==> config.mk <==
export PLATFORM = asap7
export DESIGN_NAME = crypto1_pair_join
export DESIGN_NICKNAME = d
export VERILOG_FILES = /design/src/rtl/crypto1_pair_join.sv
export SDC_FILE = /design/constraint.sdc
export NUM_CORES = 1
export LEC_CHECK = 0
export BUFFER_PORTS_ARGS = -buffer_cell BUFx2_ASAP7_75t_R
export CAP_MARGIN = 20
export CELL_PAD_IN_SITES_DETAIL_PLACEMENT = 0
export CELL_PAD_IN_SITES_GLOBAL_PLACEMENT = 2
export CORE_UTILIZATION = 38
export CORNER = TC
export DETAILED_ROUTE_END_ITERATION = 8
export GPL_ROUTABILITY_DRIVEN = 1
export MAX_ROUTING_LAYER = M5
export PLACE_DENSITY = 0.89
export SYNTH_ARGS = -nofsm -noshare
export SYNTH_HDL_FRONTEND = slang
export SYNTH_SLANG_ARGS = --single-unit
==> constraint.sdc <==
# times in ps, capacitances in fF
create_clock -name CLK -period 280 [get_ports CLK]
set_input_delay 14 -clock CLK [delete_from_list [all_inputs] [get_ports CLK]]
set_output_delay 14 -clock CLK [all_outputs]
set_load 10 [all_outputs]
==> src/rtl/crypto1_pair_join.sv <==
// Crypto1 even/odd list joiner: buffers two half-state candidate lists and streams
// every even x odd pair as an interleaved 2W-bit LFSR state candidate.
module crypto1_pair_join #(
    parameter int DEPTH = 16,
    parameter int W     = 24
) (
    input  logic           CLK,
    input  logic           RESETn,
    input  logic           E_VALID,
    output logic           E_READY,
    input  logic [W-1:0]   E_DATA,
    input  logic           E_LAST,
    input  logic           E_EMPTY,
    input  logic           O_VALID,
    output logic           O_READY,
    input  logic [W-1:0]   O_DATA,
    input  logic           O_LAST,
    input  logic           O_EMPTY,
    output logic           K_VALID,
    input  logic           K_READY,
    output logic [2*W-1:0] K_DATA,
    output logic           K_LAST,
    output logic           DONE,
    output logic           BUSY
);
    localparam int AW = $clog2(DEPTH);
    localparam int CW = AW + 1;
    localparam logic [CW-1:0] ONE = CW'(1);
    localparam logic [CW-1:0] CAP = CW'(DEPTH);

    localparam logic [1:0] LOAD = 2'd0;
    localparam logic [1:0] PAIR = 2'd1;
    localparam logic [1:0] FIN  = 2'd2;

    logic [1:0]     state, state_next;
    logic [W-1:0]   e_mem [DEPTH];
    logic [W-1:0]   o_mem [DEPTH];
    logic [CW-1:0]  ecnt, ocnt, ecnt_next, ocnt_next;
    logic [CW-1:0]  ei, oi;
    logic           e_done, o_done, e_done_next, o_done_next;
    logic           e_ready, o_ready, e_ready_next, o_ready_next;
    logic           e_acc, o_acc, e_emp, o_emp;
    logic           k_valid, k_last, done, busy;
    logic [2*W-1:0] k_data;
    logic           k_fire, k_load, pair_last, oi_wrap;

    function automatic logic [2*W-1:0] interleave(input logic [W-1:0] e, input logic [W-1:0] o);
        logic [2*W-1:0] k;
        k = '0;
        for (int i = 0; i < W; i++) begin
            k[2*i]   = e[i];
            k[2*i+1] = o[i];
        end
        return k;
    endfunction

    // An EMPTY pulse wins over a data beat on the same side: the list is closed with no entries.
    always_comb begin
        e_acc     = (state == LOAD) && e_ready && E_VALID && !E_EMPTY;
        o_acc     = (state == LOAD) && o_ready && O_VALID && !O_EMPTY;
        e_emp     = (state == LOAD) && !e_done && E_EMPTY;
        o_emp     = (state == LOAD) && !o_done && O_EMPTY;
        k_fire    = k_valid && K_READY;
        k_load    = !k_valid || K_READY;
        oi_wrap   = (oi == ocnt - ONE);
        pair_last = (ei == ecnt - ONE) && oi_wrap;

        state_next = state;
        case (state)
            LOAD:    if (e_done && o_done) state_next = (ecnt == '0 || ocnt == '0) ? FIN : PAIR;
            PAIR:    if (k_fire && k_last) state_next = FIN;
            FIN:     state_next = LOAD;
            default: state_next = LOAD;
        endcase

        if (state == FIN) begin
            ecnt_next   = '0;
            ocnt_next   = '0;
            e_done_next = 1'b0;
            o_done_next = 1'b0;
        end else begin
            ecnt_next   = ecnt + CW'(e_acc);
            ocnt_next   = ocnt + CW'(o_acc);
            e_done_next = e_done || e_emp || (e_acc && E_LAST);
            o_done_next = o_done || o_emp || (o_acc && O_LAST);
        end

        // READY is registered, so it is derived from the values the side will hold next cycle.
        e_ready_next = (state_next == LOAD) && !e_done_next && (ecnt_next < CAP);
        o_ready_next = (state_next == LOAD) && !o_done_next && (ocnt_next < CAP);
    end

    always_ff @(posedge CLK) begin
        if (e_acc) e_mem[ecnt[AW-1:0]] <= E_DATA;
        if (o_acc) o_mem[ocnt[AW-1:0]] <= O_DATA;
    end

    always_ff @(posedge CLK) begin
        if (!RESETn) begin
            state   <= LOAD;
            ecnt    <= '0;
            ocnt    <= '0;
            e_done  <= 1'b0;
            o_done  <= 1'b0;
            e_ready <= 1'b0;
            o_ready <= 1'b0;
            ei      <= '0;
            oi      <= '0;
            k_valid <= 1'b0;
            k_data  <= '0;
            k_last  <= 1'b0;
            done    <= 1'b0;
            busy    <= 1'b0;
        end else begin
            state   <= state_next;
            ecnt    <= ecnt_next;
            ocnt    <= ocnt_next;
            e_done  <= e_done_next;
            o_done  <= o_done_next;
            e_ready <= e_ready_next;
            o_ready <= o_ready_next;
            done    <= (state != FIN) && (state_next == FIN);

            if (e_acc || o_acc || e_emp || o_emp)
                busy <= 1'b1;
            else if (state_next == FIN)
                busy <= 1'b0;

            // Pair indices walk even-major; the output register refills whenever it is empty or consumed.
            if (state == LOAD) begin
                ei <= '0;
                oi <= '0;
            end else if (state == PAIR) begin
                if (k_fire && k_last) begin
                    k_valid <= 1'b0;
                    k_last  <= 1'b0;
                end else if (k_load) begin
                    k_valid <= 1'b1;
                    k_data  <= interleave(e_mem[ei[AW-1:0]], o_mem[oi[AW-1:0]]);
                    k_last  <= pair_last;
                    if (oi_wrap) begin
                        oi <= '0;
                        ei <= ei + ONE;
                    end else begin
                        oi <= oi + ONE;
                    end
                end
            end
        end
    end

    assign E_READY = e_ready;
    assign O_READY = o_ready;
    assign K_VALID = k_valid;
    assign K_DATA  = k_data;
    assign K_LAST  = k_last;
    assign DONE    = done;
    assign BUSY    = busy;

endmodule
# == After elaboration in Yosys (flattened, before gate mapping) ==
# Memories as Yosys holds them, arrays and structs flattened. A register that Yosys moved wholly into a read port is not among the register bits.
# Cells that the tools add are included.
# op_classes
n_bitwise,3
magnitude_cmp,2
eq_ne,6
add_sub_neg,6
reduce_logical,50
n_mux,19
# op_table
op,count
logical AND 1 bit,21
two-way mux 5 bit,3
two-way mux 1 bit,12
adder 5 x 1 -> 5 bit,2
adder 5 x 1 -> 5 bit (second input constant),2
equality test 5 bit,2
logical NOT 5 bit,2
less-than comparator 5 bit (second input constant),2
subtractor 5 x 1 -> 5 bit (second input constant),2
logical NOT 1 bit,9
logical OR 1 bit,9
AND reduction 4 bit,2
two-way mux 2 bit,3
AND reduction 3 bit,2
equality test 2 bit (second input constant),2
logical NOT 2 bit,2
one-hot mux 2 bit (2 select lines),1
nonzero test 2 bit,2
NOT 1 bit,3
equality test 2 x 1 -> 1 bit (second input constant),1
inequality test 2 bit (second input constant),1
OR reduction 2 bit,1
# totals
wordCells,101
out_inout_bits,54
n_memories,2
ramBits,768
in_bits,57
ff_bits,30
# mem_list
name,words,width,read_ports,rd_ports_with_merged_regs,wr,line,rtl
e_mem,16,24,1,1,1,36,logic [W-1:0] e_mem [DEPTH];
o_mem,16,24,1,1,1,37,logic [W-1:0] o_mem [DEPTH];

# == Longest topological paths before layout ==
# Gate-level depths: netlist of the first run.
# depth
word_depth,10
ltp_mapped,9
depth_no_buf,5

# == Worst setup path after synthesis of the first run ==
# Ideal clock, no wire load.
# synth_timing
kind,reg-to-reg
start,reg e_ready (netlist: E_READY)
end,mem e_mem[8][10]
period_less_slack_ps,319.8
n_path_buf,2
stages_incl_launch_ff,7
setup_time_ps,20.0
setup_slack_ps,-39.8
t_required_ps,260.0
arrival_ps,299.8
cell_sequence,DFFHQNx1 -> INVx1 -> AND4x2 -> AND5x1 -> BUFx3 -> BUFx4f -> AO21x1
# synth_via
elab_chain_cells,5
# synth_lines
item,line,rtl
"start, declared",41,"logic e_ready, o_ready, e_ready_next, o_ready_next;"
"start signal, assigned",120,e_ready <= e_ready_next;
logical AND 1 bit (3 in series),59,e_acc = (state == LOAD) && e_ready && E_VALID && !E_EMPTY;
two-way mux 1 bit,94,if (e_acc) e_mem[ecnt[AW-1:0]] <= E_DATA;
two-way mux 1 bit (implied by the code),94,
"end, declared",36,
# No other way between the ends.

==> run_results.csv, run 1 <==
group,metric,value,unit
clock_tree,cts_tree,"built",
timing,fin_skew,14.2,ps
worst_setup_path,start_kind,"flop",
timing,final.min_clock_period,320,ps
grt,grt_usage,0.125,
grt,gr-usage-m4,0.0153,
worst_setup_path,slowest_stage,"DFFHQNx3",
logic_synthesis,dominantRegCellSynth,"DFFHQNx1",
pwr,peakVddDrop,5310,uV
clock_tree,clock-sinks,845,
pwr,total_power,7.49,mW
worst_setup_path,end_kind,"flop",
grt,overflow,0,
layout,syn2layout_area_growth,15.7,%
worst_setup_path,path_cells,"BUFx12f -> BUFx12f -> BUFx12f -> BUFx16f -> OA211x2 -> OR3x1 -> OA211x2 -> AO221x1",
worst_setup_path,ff2ff_setup_slack,-40,ps
floorplan,initial_core_util,0.383,
logic_synthesis,synthAdderAreaFrac,0,
grt,grt_pass1_vias,34328,
timing,rsz0062_at_grt,"true",
hold_path,min_path_cells,5,
floorplan,die_area,1650,um2
logic_synthesis,ys_top_cells_by_area,"DFFHQNx1 44%, NAND2x1 13%, OA21x2 9.5%",
worst_setup_path,reg2reg_depth,8,
place,dp_hpwl,8.52,mm
logic_synthesis,synth_comb_area_leader,"compound AO/OA/AOI/OAI gates",
logic_synthesis,yosysWarnings,1,
route,first_pass_iters,4,
logic_synthesis,postSynth.asyncResetShare,0,
logic_synthesis,post_synth_num_cell_types,33,
layout,diodes,0,
clock_tree,clock-root-buffer,"BUFx8",
logic_synthesis,netlist.area_leader.share,0.435,
place,place_congestion,0.606,
route,drtIter0Drc,820,
logic_synthesis,syn_inst,4451,
logic_synthesis,ys_seq_area_frac,0.435,
worst_setup_path,cp_common_cell,"BUFx12f",
worst_setup_path,slowest_delay,80,ps
route,post-route-drc-count,0,
logic_synthesis,synth_compound_area_frac,0.261,
grt,grt_max_degree,67,
route,dr_total_vias,40455,
grt,grt_pass1_wl,20.1,mm
worst_setup_path,cp_num_buf_inv,4,
timing,hold_violations,0,
floorplan,rows,142,
route,routed-wl-m4,1.28,mm
logic_synthesis,yosys_register_bits,845,
route,wl_m2,5.77,mm
layout,final_layout_size_suffix_gt1_frac,0.400,
layout,fin_util,0.443,
logic_synthesis,syn_area,566,um2
hold_path,hold_end,"e_mem[13][22]",
worst_setup_path,critPathArrivalTime,421,ps
worst_setup_path,reg2reg_to,"K_DATA[43]",
hold_path,holdCritStartpoint,"E_DATA[22]",
timing,worst_slew_pin_slew,121,ps
route,routedWlPerCell,2.78,um
timing,setup_viol,824,
floorplan,fp.dieH,40.6,um
worst_setup_path,path_delay_family,"compound AO/OA/AOI/OAI gates",
pwr,leakage,742,nW
floorplan,io_pins,111,
timing,fin_crit_sh,1.14,
route,routed_via_density,7.76,
timing,fin_ws,-39.5,ps
floorplan,die-width,40.6,um
worst_setup_path,worstPathRequired,381,ps
logic_synthesis,avgSynthCellArea,0.127,um2
timing,clock.fmax,3130,MHz
route,wl_m3,7.25,mm
worst_setup_path,rr_startpoint,"oi[0]",
layout,final_nets,4878,
logic_synthesis,synth_xor_area_frac,0.00510,
clock_tree,h-tree-depth,2,
logic_synthesis,yosys.area.top_type,"DFFHQNx1",
worst_setup_path,path_class,"flop to flop",
clock_tree,cts_buffers,47,
floorplan,core,1480,um2
outcome,violations,"negative setup slack",
hold_path,min_path_type,"primary input to flop",
job,drv_cap,0,
timing,slew_headroom,0.622,
logic_synthesis,syn_nets,4508,
layout,filler_cell_count,6997,
place,io_buffer_count,110,
grt,grt_util_m3,0.201,
clock_tree,clk_pin_slew,18,ps
timing,drv_slew,0,
route,totalWireLength,14.5,mm
worst_setup_path,cp_max_fo,6,
pwr,powerDensity,11400,nW/um2
route,ant_nets,0,
clock_tree,clk_latency,110,ps
logic_synthesis,synthSimpleGateAreaFrac,0.215,
grt,use_m2,0.237,
clock_tree,cts.path.max_buffers,3,
outcome,status,"finished, violations left",
grt,busiest_layer,"M2",
[cells by family (layout without fill, tap and decap cells)]
logic type      Yosys count  in the layout
flops                   845            845
compound gates         1431           1431
simple gates           1377           1377
buf+inv                 780           1189
xor+xnor                 18             18
[through the flow]
step | hold WS [ps] | area (um2) | setup TNS, ps | instances | setup WS [ps]
after floorplan | 21.3 | 573 | -3057 | 4451 | -18.0
after global placement | 48.3 | 589 | -10856 | 4810 | -31.3
after detailed placement | 48.7 | 589 | -11174 | 4810 | -31.2
after CTS | 0.367 | 632 | -12460 | 5125 | -32.4
after global routing | 0.951 | 655 | -24348 | 5216 | -46.1
final | 6.54 | 655 | -18264 | 5216 | -39.5
[worst max-delay path by stage]
stage          startpoint            end  slack [ps]  cells after the start
5_1_grt          state[1]   o_mem[13][4]         -46                      7
2_1_floorplan    state[1]   o_mem[5][10]         -18                      8
6_report            oi[0]     K_DATA[43]         -40                      8
3_5_place_dp     state[1]  o_mem[10][18]         -31                      6
4_1_cts          state[1]   o_mem[5][20]         -32                      6
3_3_place_gp     state[0]  o_mem[10][23]         -31                      6
[cell type report]
class | instances | area [um2] | share of cell area
multi-input cells | 2826 | 279 | 0.427
flip-flops and latches | 845 | 247 | 0.377
repair buffers | 706 | 79.4 | 0.121
clock buffers | 77 | 19.4 | 0.0296
inverters | 395 | 17.4 | 0.0266
well taps | 356 | 10.4 | 0.0159
clock inverters | 11 | 2.08 | 0.00318
[cells in the mapped netlist, drive strengths merged, types with 6 or more instances]
cell and number:
DFFHQN 845, NAND2 817, OA21 529, AO21 429
INV 395, BUF 385, OA211 344, NOR2 274
OR3 95, OAI21 73, AND2 64, OR2 48
AND3 28, AO32 27, AO221 23, OR4 19
AND4 13, XNOR2 10, OR5 9, XOR2 8
AND5 6
[where the power goes]
group,internal [mW],switching (mW)
Combinational,0.466,0.279
Sequential,3.80,0.141
Clock,1.47,1.33
[repair_timing]
item | 4_1_cts | 5_1_grt
hold endpoints to repair | 801 | 0
pin swaps | 18 | 42
resized for setup | 108 | 264
setup buffers | 10 | 49
hold buffers | 198 | 0
gates cloned | 19 | 45
setup endpoints to repair | 810 | 835
[routing by layer]
layer / vias up / part of all wire
M1: 15463 / -
M7: - / 0
M3: 1990 / 0.50
M6: 0 / 0
M4: 163 / 0.088
M5: 0 / 0.014
M2: 22839 / 0.40
[flip-flops by register name (all words and copies together), names as in the netlist, 2 cells and up]
name / flops
K_DATA: 48
state: 2
o_mem: 384
oi: 5
ei: 5
ocnt: 5
ecnt: 5
e_mem: 384
[cells in the final DEF (no fill, tap or decap), types with 10 or more instances in the layout]
master      n
OR2x2      48
BUFx12f    55
OA21x2    529
OA211x2   344
OR4x1      13
AO221x1    23
BUFx6f    156
XNOR2x2    10
AND3x1     27
NAND2x1   718
DFFHQNx1  838
BUFx16f    46
BUFx10     25
OAI21x1    73
NOR2x1    273
BUFx2     315
BUFx4f     25
BUFx3     145
NAND2x2    99
INVx1     387
AND2x2     59
AO21x1    429
AO32x1     27
OR3x1      87
[worst min-delay path: stages]
cell and delay, ps:
BUFx2 16, BUFx2 18, BUFx2 19, BUFx2 33, AO21x1 30
Power figures use the tool's default switching activity.
==> inputs of run 2 (changes only) <==
Settings changed: CTS_BUF_LIST from default to BUFx8_ASAP7_75t_R BUFx16f_ASAP7_75t_R, REMOVE_ABC_BUFFERS from default to 1.
==> run 2 against run 1 <==
  * The flow still finishes with violations (negative setup slack)
  * Sequential power barely moved
  * Largest cell class unchanged
  * First-iteration DRC count grew 19%
  * Count of clock-buffer cells in the layout decreased by 19
  * Largest power group unchanged
  * Cell count rose by 0.56%
  * Non-clock buffer count rose by 35
  * Global-route usage shrank 0.27 points
  * Clock skew shrank 0.75 ps
  * Via count decreased by 0.52%
  * Cell area is 1.4% higher
==> run_results.csv, run 2 (synthesized netlist as in run 1, its figures left out) <==
group,metric,value,unit
outcome,status,"finished, violations left",
outcome,violations,"negative setup slack",
place,pre_cts_ws,-59.3,ps
pwr,intPower,5.57,mW
floorplan,die-width,40.6,um
pwr,peakVddDrop,5120,uV
hold_path,min_path_type,"primary input to flop",
route,totalWireLength,14.0,mm
worst_setup_path,cp_max_fo,8,
grt,grt_max_degree,55,
layout,final_cell_mix,"839 x DFFHQNx1, 661 x NAND2x1, 529 x OA21x2, 429 x AO21x1, 391 x INVx1",
route,first_pass_iters,6,
worst_setup_path,critPathArrivalTime,425,ps
layout,filler_cell_count,6906,
worst_setup_path,ff2ff_setup_slack,-58,ps
floorplan,io_pins,111,
timing,fin_ws,-57.7,ps
grt,grt_pass1_wl,19.8,mm
hold_path,holdCritStartpoint,"O_DATA[16]",
clock_tree,clock-sinks,845,
clock_tree,cts.path.max_buffers,3,
grt,grt_usage,0.122,
pwr,powerDensity,11000,nW/um2
timing,slew_headroom,0.566,
route,drtIter0Drc,977,
timing,final.min_clock_period,338,ps
layout,syn2layout_area_growth,17.2,%
place,dp_hpwl,7.99,mm
layout,seq_area,247,um2
pwr,leakage,769,nW
layout,fin_util,0.449,
grt,overflow,0,
worst_setup_path,worstPathRequired,367,ps
hold_path,min_path_cells,5,
route,wl_m3,7.09,mm
layout,final_nets,4911,
place,dpl.cell_count,4838,
timing,whs,6.04,ps
hold_path,hold_end,"o_mem[5][16]",
clock_tree,clock-root-buffer,"BUFx8",
worst_setup_path,path_class,"flop to flop",
pwr,switching_share,0.236,
route,wl_m2,5.67,mm
timing,clock.fmax,2960,MHz
timing,fin_skew,13.4,ps
layout,layout_commonest_cell,"DFFHQNx1",
pwr,power.net_switching,1.72,mW
clock_tree,clk_pin_slew,20,ps
worst_setup_path,start_kind,"flop",
layout,final_layout_size_suffix_gt1_frac,0.416,
worst_setup_path,rr_startpoint,"state[1]",
clock_tree,h-tree-depth,2,
floorplan,die_area,1650,um2
floorplan,core,1480,um2
worst_setup_path,end_kind,"flop",
timing,setup_viol,807,
job,drv_cap,0,
route,ant_nets,0,
place,placed_area,591,um2
timing,fin_crit_sh,1.21,
route,dr_total_vias,40245,
pwr,pwr-share-clk,0.356,
layout,diodes,0,
timing,worst_slew_pin_slew,139,ps
clock_tree,clk_latency,108,ps
clock_tree,cts_tree,"built",
route,routed_via_density,7.67,
floorplan,fp.dieH,40.6,um
layout,finalNonFillerCells,5245,
grt,grt_pass1_vias,34560,
floorplan,initial_core_util,0.383,
layout,stdcell_area,664,um2
place,place_congestion,0.603,
layout,multi_input_area,284,um2
worst_setup_path,reg2reg_depth,9,
place,io_buffer_count,110,
floorplan,rows,142,
timing,hold_violations,0,
route,routedWlPerCell,2.68,um
pwr,p_seq_frac,0.542,
timing,rsz0062_at_grt,"true",
pwr,p_comb_frac,0.102,
timing,drv_slew,0,
route,routed-wl-m4,1.05,mm
route,post-route-drc-count,0,
clock_tree,cts_buffers,45,
route,routed.top_layer,"M5",
worst_setup_path,reg2reg_to,"o_mem[10][23]",
run 2: cell count changes in the layout (fill, tap and decap cells not counted), sizes merged:
cell | previous run | this run
BUF | 783 | 799
CKINVDC | 3 | 0
INV | 403 | 419
run 2: per-layer routing:
metal / vias to the layer above / GRT usage
M4: 167 / 0.0116
M5: 0 / 0.0132
M7: - / -
M1: 15525 / -
M6: 0 / -
M2: 22737 / 0.232
M3: 1816 / 0.198
run 2: stage by stage:
stage | TNS (ps) | power (mW)
after floorplan | -184800 | 4.60
after global placement | -19508 | 4.72
after detailed placement | -21163 | 4.73
after CTS | -17295 | 7.28
after global routing | -26694 | 7.44
final | -22656 | 7.28
run 2: power by group through the flow:
stage	registers (mW)	clock network, mW	logic, mW
5_1_grt	3.95	2.70	0.782
3_5_place_dp	4.05	0	0.673
3_3_place_gp	4.05	0	0.668
2_1_floorplan	4.04	0	0.559
6_report	3.95	2.59	0.745
4_1_cts	3.94	2.60	0.732
run 2: how the worst max path moves through the flow:
| stage | start | end | slack (ps) | cells past startpoint |
|---|---|---|---|---|
| floorplan | oi[0] | K_DATA[11] | -1504 | 5 |
| global placement | state[0] | o_mem[10][15] | -57 | 8 |
| detailed placement | state[0] | o_mem[10][15] | -59 | 8 |
| CTS | state[1] | o_mem[10][15] | -42 | 9 |
| global route | state[1] | o_mem[10][15] | -59 | 9 |
| finish | state[1] | o_mem[10][23] | -58 | 9 |
run 2: timing repair:
action,in CTS,in global routing
setup buffers,22,55
endpoints found under the setup margin,825,829
resized for setup,245,259
gates cloned,38,39
hold endpoints to repair,795,0
hold buffers,177,0
pin swaps,17,35
run 2: area by class of cell:
type	instances	area share
Sequential cell	845	0.372
Clock buffer	58	0.0254
Clock inverter	24	0.00257
Multi-Input combinational cell	2826	0.427
Inverter	395	0.0263
Timing Repair Buffer	741	0.131
Tap cell	356	0.0156
run 2: worst max-delay path, stage by stage, from the launching register on:
cell and delay [ps]:
DFFHQNx1 55, BUFx3 22, NAND2x2 10, BUFx6f 19
OR4x2 57, OR5x2 57, BUFx6f 26, BUFx12f 20
NAND2x2 16, OA21x2 23
==> inputs of run 3 (changes only) <==
Settings changed: ABC_AREA from default to 1, CAP_MARGIN 20 to 30, GPL_ROUTABILITY_DRIVEN 1 to 0.
==> run 3 against run 2 <==
  * The flow still finishes with violations (negative setup slack)
  * Die area is essentially flat
  * Total power shrank 6.3%
  * Sequential share of layout area grew 0.87 points
  * Core utilization shrank 1.0 points
  * Register-to-register slack gained 37 ps
  * Synthesized area grew 0.11%
  * Critical endpoint is now e_mem[12][0]
==> run_results.csv, run 3 <==
group,metric,value,unit
grt,grt_max_degree,64,
worst_setup_path,cp_num_buf_inv,3,
logic_synthesis,yosysWarnings,1,
layout,fin_util,0.439,
logic_synthesis,yosys_register_bits,845,
floorplan,rows,142,
floorplan,initial_core_util,0.383,
layout,diodes,0,
worst_setup_path,critPathArrivalTime,390,ps
logic_synthesis,ys_top_cells_by_area,"DFFHQNx1 43%, AO21x1 18%, NOR2x1 12%",
layout,finalNonFillerCells,5107,
clock_tree,h-tree-depth,2,
worst_setup_path,path_cells,"AND2x4 -> AND4x2 -> BUFx6f -> BUFx6f -> AND3x4 -> BUFx24 -> NOR2x1 -> AO21x1",
clock_tree,clk_latency,102,ps
layout,final_layout_size_suffix_gt1_frac,0.254,
clock_tree,clock-sinks,845,
pwr,leakage,742,nW
outcome,status,"finished, violations left",
timing,fin_ws,-20.6,ps
worst_setup_path,slowest_delay,58,ps
timing,fin_skew,10.6,ps
worst_setup_path,ff2ff_setup_slack,-21,ps
place,dp_hpwl,8.47,mm
outcome,violations,"negative setup slack",
timing,clock.fmax,3330,MHz
job,drv_cap,0,
logic_synthesis,syn_inst,4381,
layout,syn2layout_area_growth,14.4,%
clock_tree,cts_tree,"built",
worst_setup_path,cp_common_cell,"BUFx6f",
floorplan,fp.dieH,40.6,um
logic_synthesis,avgSynthCellArea,0.129,um2
floorplan,core,1480,um2
logic_synthesis,netlist.area_leader.share,0.435,
route,drtIter0Drc,902,
timing,final.min_clock_period,301,ps
route,routedWlPerCell,2.77,um
worst_setup_path,start_kind,"flop",
layout,final_nets,4775,
clock_tree,cts.path.max_buffers,3,
logic_synthesis,netlist_top_cells_count,"1137 x AO21x1, 845 x DFFHQNx1, 777 x NOR2x1, 250 x AOI21x1, 243 x BUFx2",
logic_synthesis,syn_area,567,um2
route,totalWireLength,14.1,mm
timing,setup_viol,510,
worst_setup_path,cp_max_fo,11,
timing,slew_headroom,0.635,
layout,stdcell_area,648,um2
logic_synthesis,ys_seq_area_frac,0.435,
clock_tree,clk_pin_slew,19,ps
logic_synthesis,postSynth.asyncResetShare,0,
worst_setup_path,worstPathRequired,369,ps
timing,fin_crit_sh,1.07,
place,dpl.cell_count,4757,
timing,rsz0062_at_grt,"true",
route,ant_nets,0,
floorplan,die-width,40.6,um
clock_tree,clock-root-buffer,"BUFx8",
grt,grt_pass1_vias,34165,
floorplan,die_area,1650,um2
pwr,total_power,6.83,mW
logic_synthesis,post_synth_num_cell_types,38,
floorplan,io_pins,111,
worst_setup_path,path_class,"flop to flop",
timing,drv_slew,0,
timing,tns,-4622,ps
route,routed_via_density,7.72,
layout,filler_cell_count,6884,
route,dr_total_vias,39409,
layout,layout_commonest_cell,"AO21x1",
layout,final_cell_mix,"1137 x AO21x1, 838 x DFFHQNx1, 722 x NOR2x1, 286 x BUFx2, 250 x AOI21x1",
logic_synthesis,yosys.area.top_type,"DFFHQNx1",
worst_setup_path,path_delay_family,"simple AND/OR/NAND/NOR gates",
route,post-route-drc-count,0,
clock_tree,cts_buffers,44,
place,placed_area,587,um2
logic_synthesis,synth_most_common_cell,"AO21x1",
worst_setup_path,slowest_stage,"DFFHQNx1",
timing,hold_violations,0,
grt,grt_usage,0.125,
pwr,powerDensity,10500,nW/um2
place,io_buffer_count,110,
grt,grt_pass1_wl,20.1,mm
route,first_pass_iters,4,
timing,worst_slew_pin_slew,117,ps
worst_setup_path,end_kind,"flop",
logic_synthesis,dominantRegCellSynth,"DFFHQNx1",
grt,overflow,0,
hold_path,min_path_type,"primary input to flop",
pwr,peakVddDrop,4540,uV
-- run 3: cell families after synthesis --
kind of cell           after synthesis  share of synthesized area
AO/OA/AOI/OAI                     1707                      0.292
AND/OR/NAND/NOR                   1195                      0.191
flip-flops                         845                      0.435
buffers and inverters              620                     0.0776
XOR/XNOR                            14                    0.00396
-- run 3: area by class of cell --
cell class	instances	area, um2	area share
Inverter	241	11.1	0.0171
Multi-Input combinational cell	2918	283	0.437
Tap cell	356	10.4	0.0160
Clock buffer	56	15.9	0.0246
Sequential cell	845	247	0.380
Clock inverter	23	1.50	0.00232
Timing Repair inverter	2	0.277	0.000427
Timing Repair Buffer	666	79.3	0.122
-- run 3: worst min-delay path, delay by kind of cell --
kind                   cells  cell delay [ps]
AND/OR/NAND/NOR            1               18
AO/OA/AOI/OAI              2               25
buffers and inverters      4               59
-- run 3: path summary, 6_finish.rpt --
| check | start | to | cells past startpoint |
|---|---|---|---|
| setup / recovery | state[0] | e_mem[12][0] | 8 |
| hold / removal | K_READY | K_LAST | 7 |
| setup reg to reg | state[0] | e_mem[12][0] | 8 |
| hold reg to reg | e_mem[0][3] | e_mem[0][3] | 2 |
-- run 3: where the power goes --
group          switching (mW)  leakage (nW)  internal (mW)
logic                   0.250           535          0.306
registers              0.0623           181           3.73
clock network            1.26          26.3           1.22
total                    1.57           742           5.26
-- run 3: what timing repair did --
action                                  in CTS  in global routing
endpoints found under the hold margin      834                  0
resized for setup                          160                195
hold buffers                               173                  0
setup buffers                               26                 19
pin swaps                                   15                 57
endpoints found under the setup margin     633                647
gates cloned                                19                 34
-- run 3: routing by layer --
| metal | part of all wire | GRT usage | wire length (um) | vias to the layer above |
|---|---|---|---|---|
| M7 | 0 | - | 0 | - |
| M6 | 0 | - | 0 | 0 |
| M5 | 0.013 | 0.00940 | 181 | 0 |
| M4 | 0.083 | 0.0135 | 1170 | 164 |
| M3 | 0.50 | 0.203 | 7040 | 1944 |
| M2 | 0.41 | 0.236 | 5750 | 22092 |
| M1 | - | - | - | 15209 |
-- run 3: per-stage QoR --
step                setup WS, ps  hold slack (ps)
finish                     -20.6             3.74
floorplan                  -1273             17.1
global placement           -15.3             55.9
global route               -26.0            0.294
detailed placement         -18.2             55.8
CTS                        -15.3           0.0675
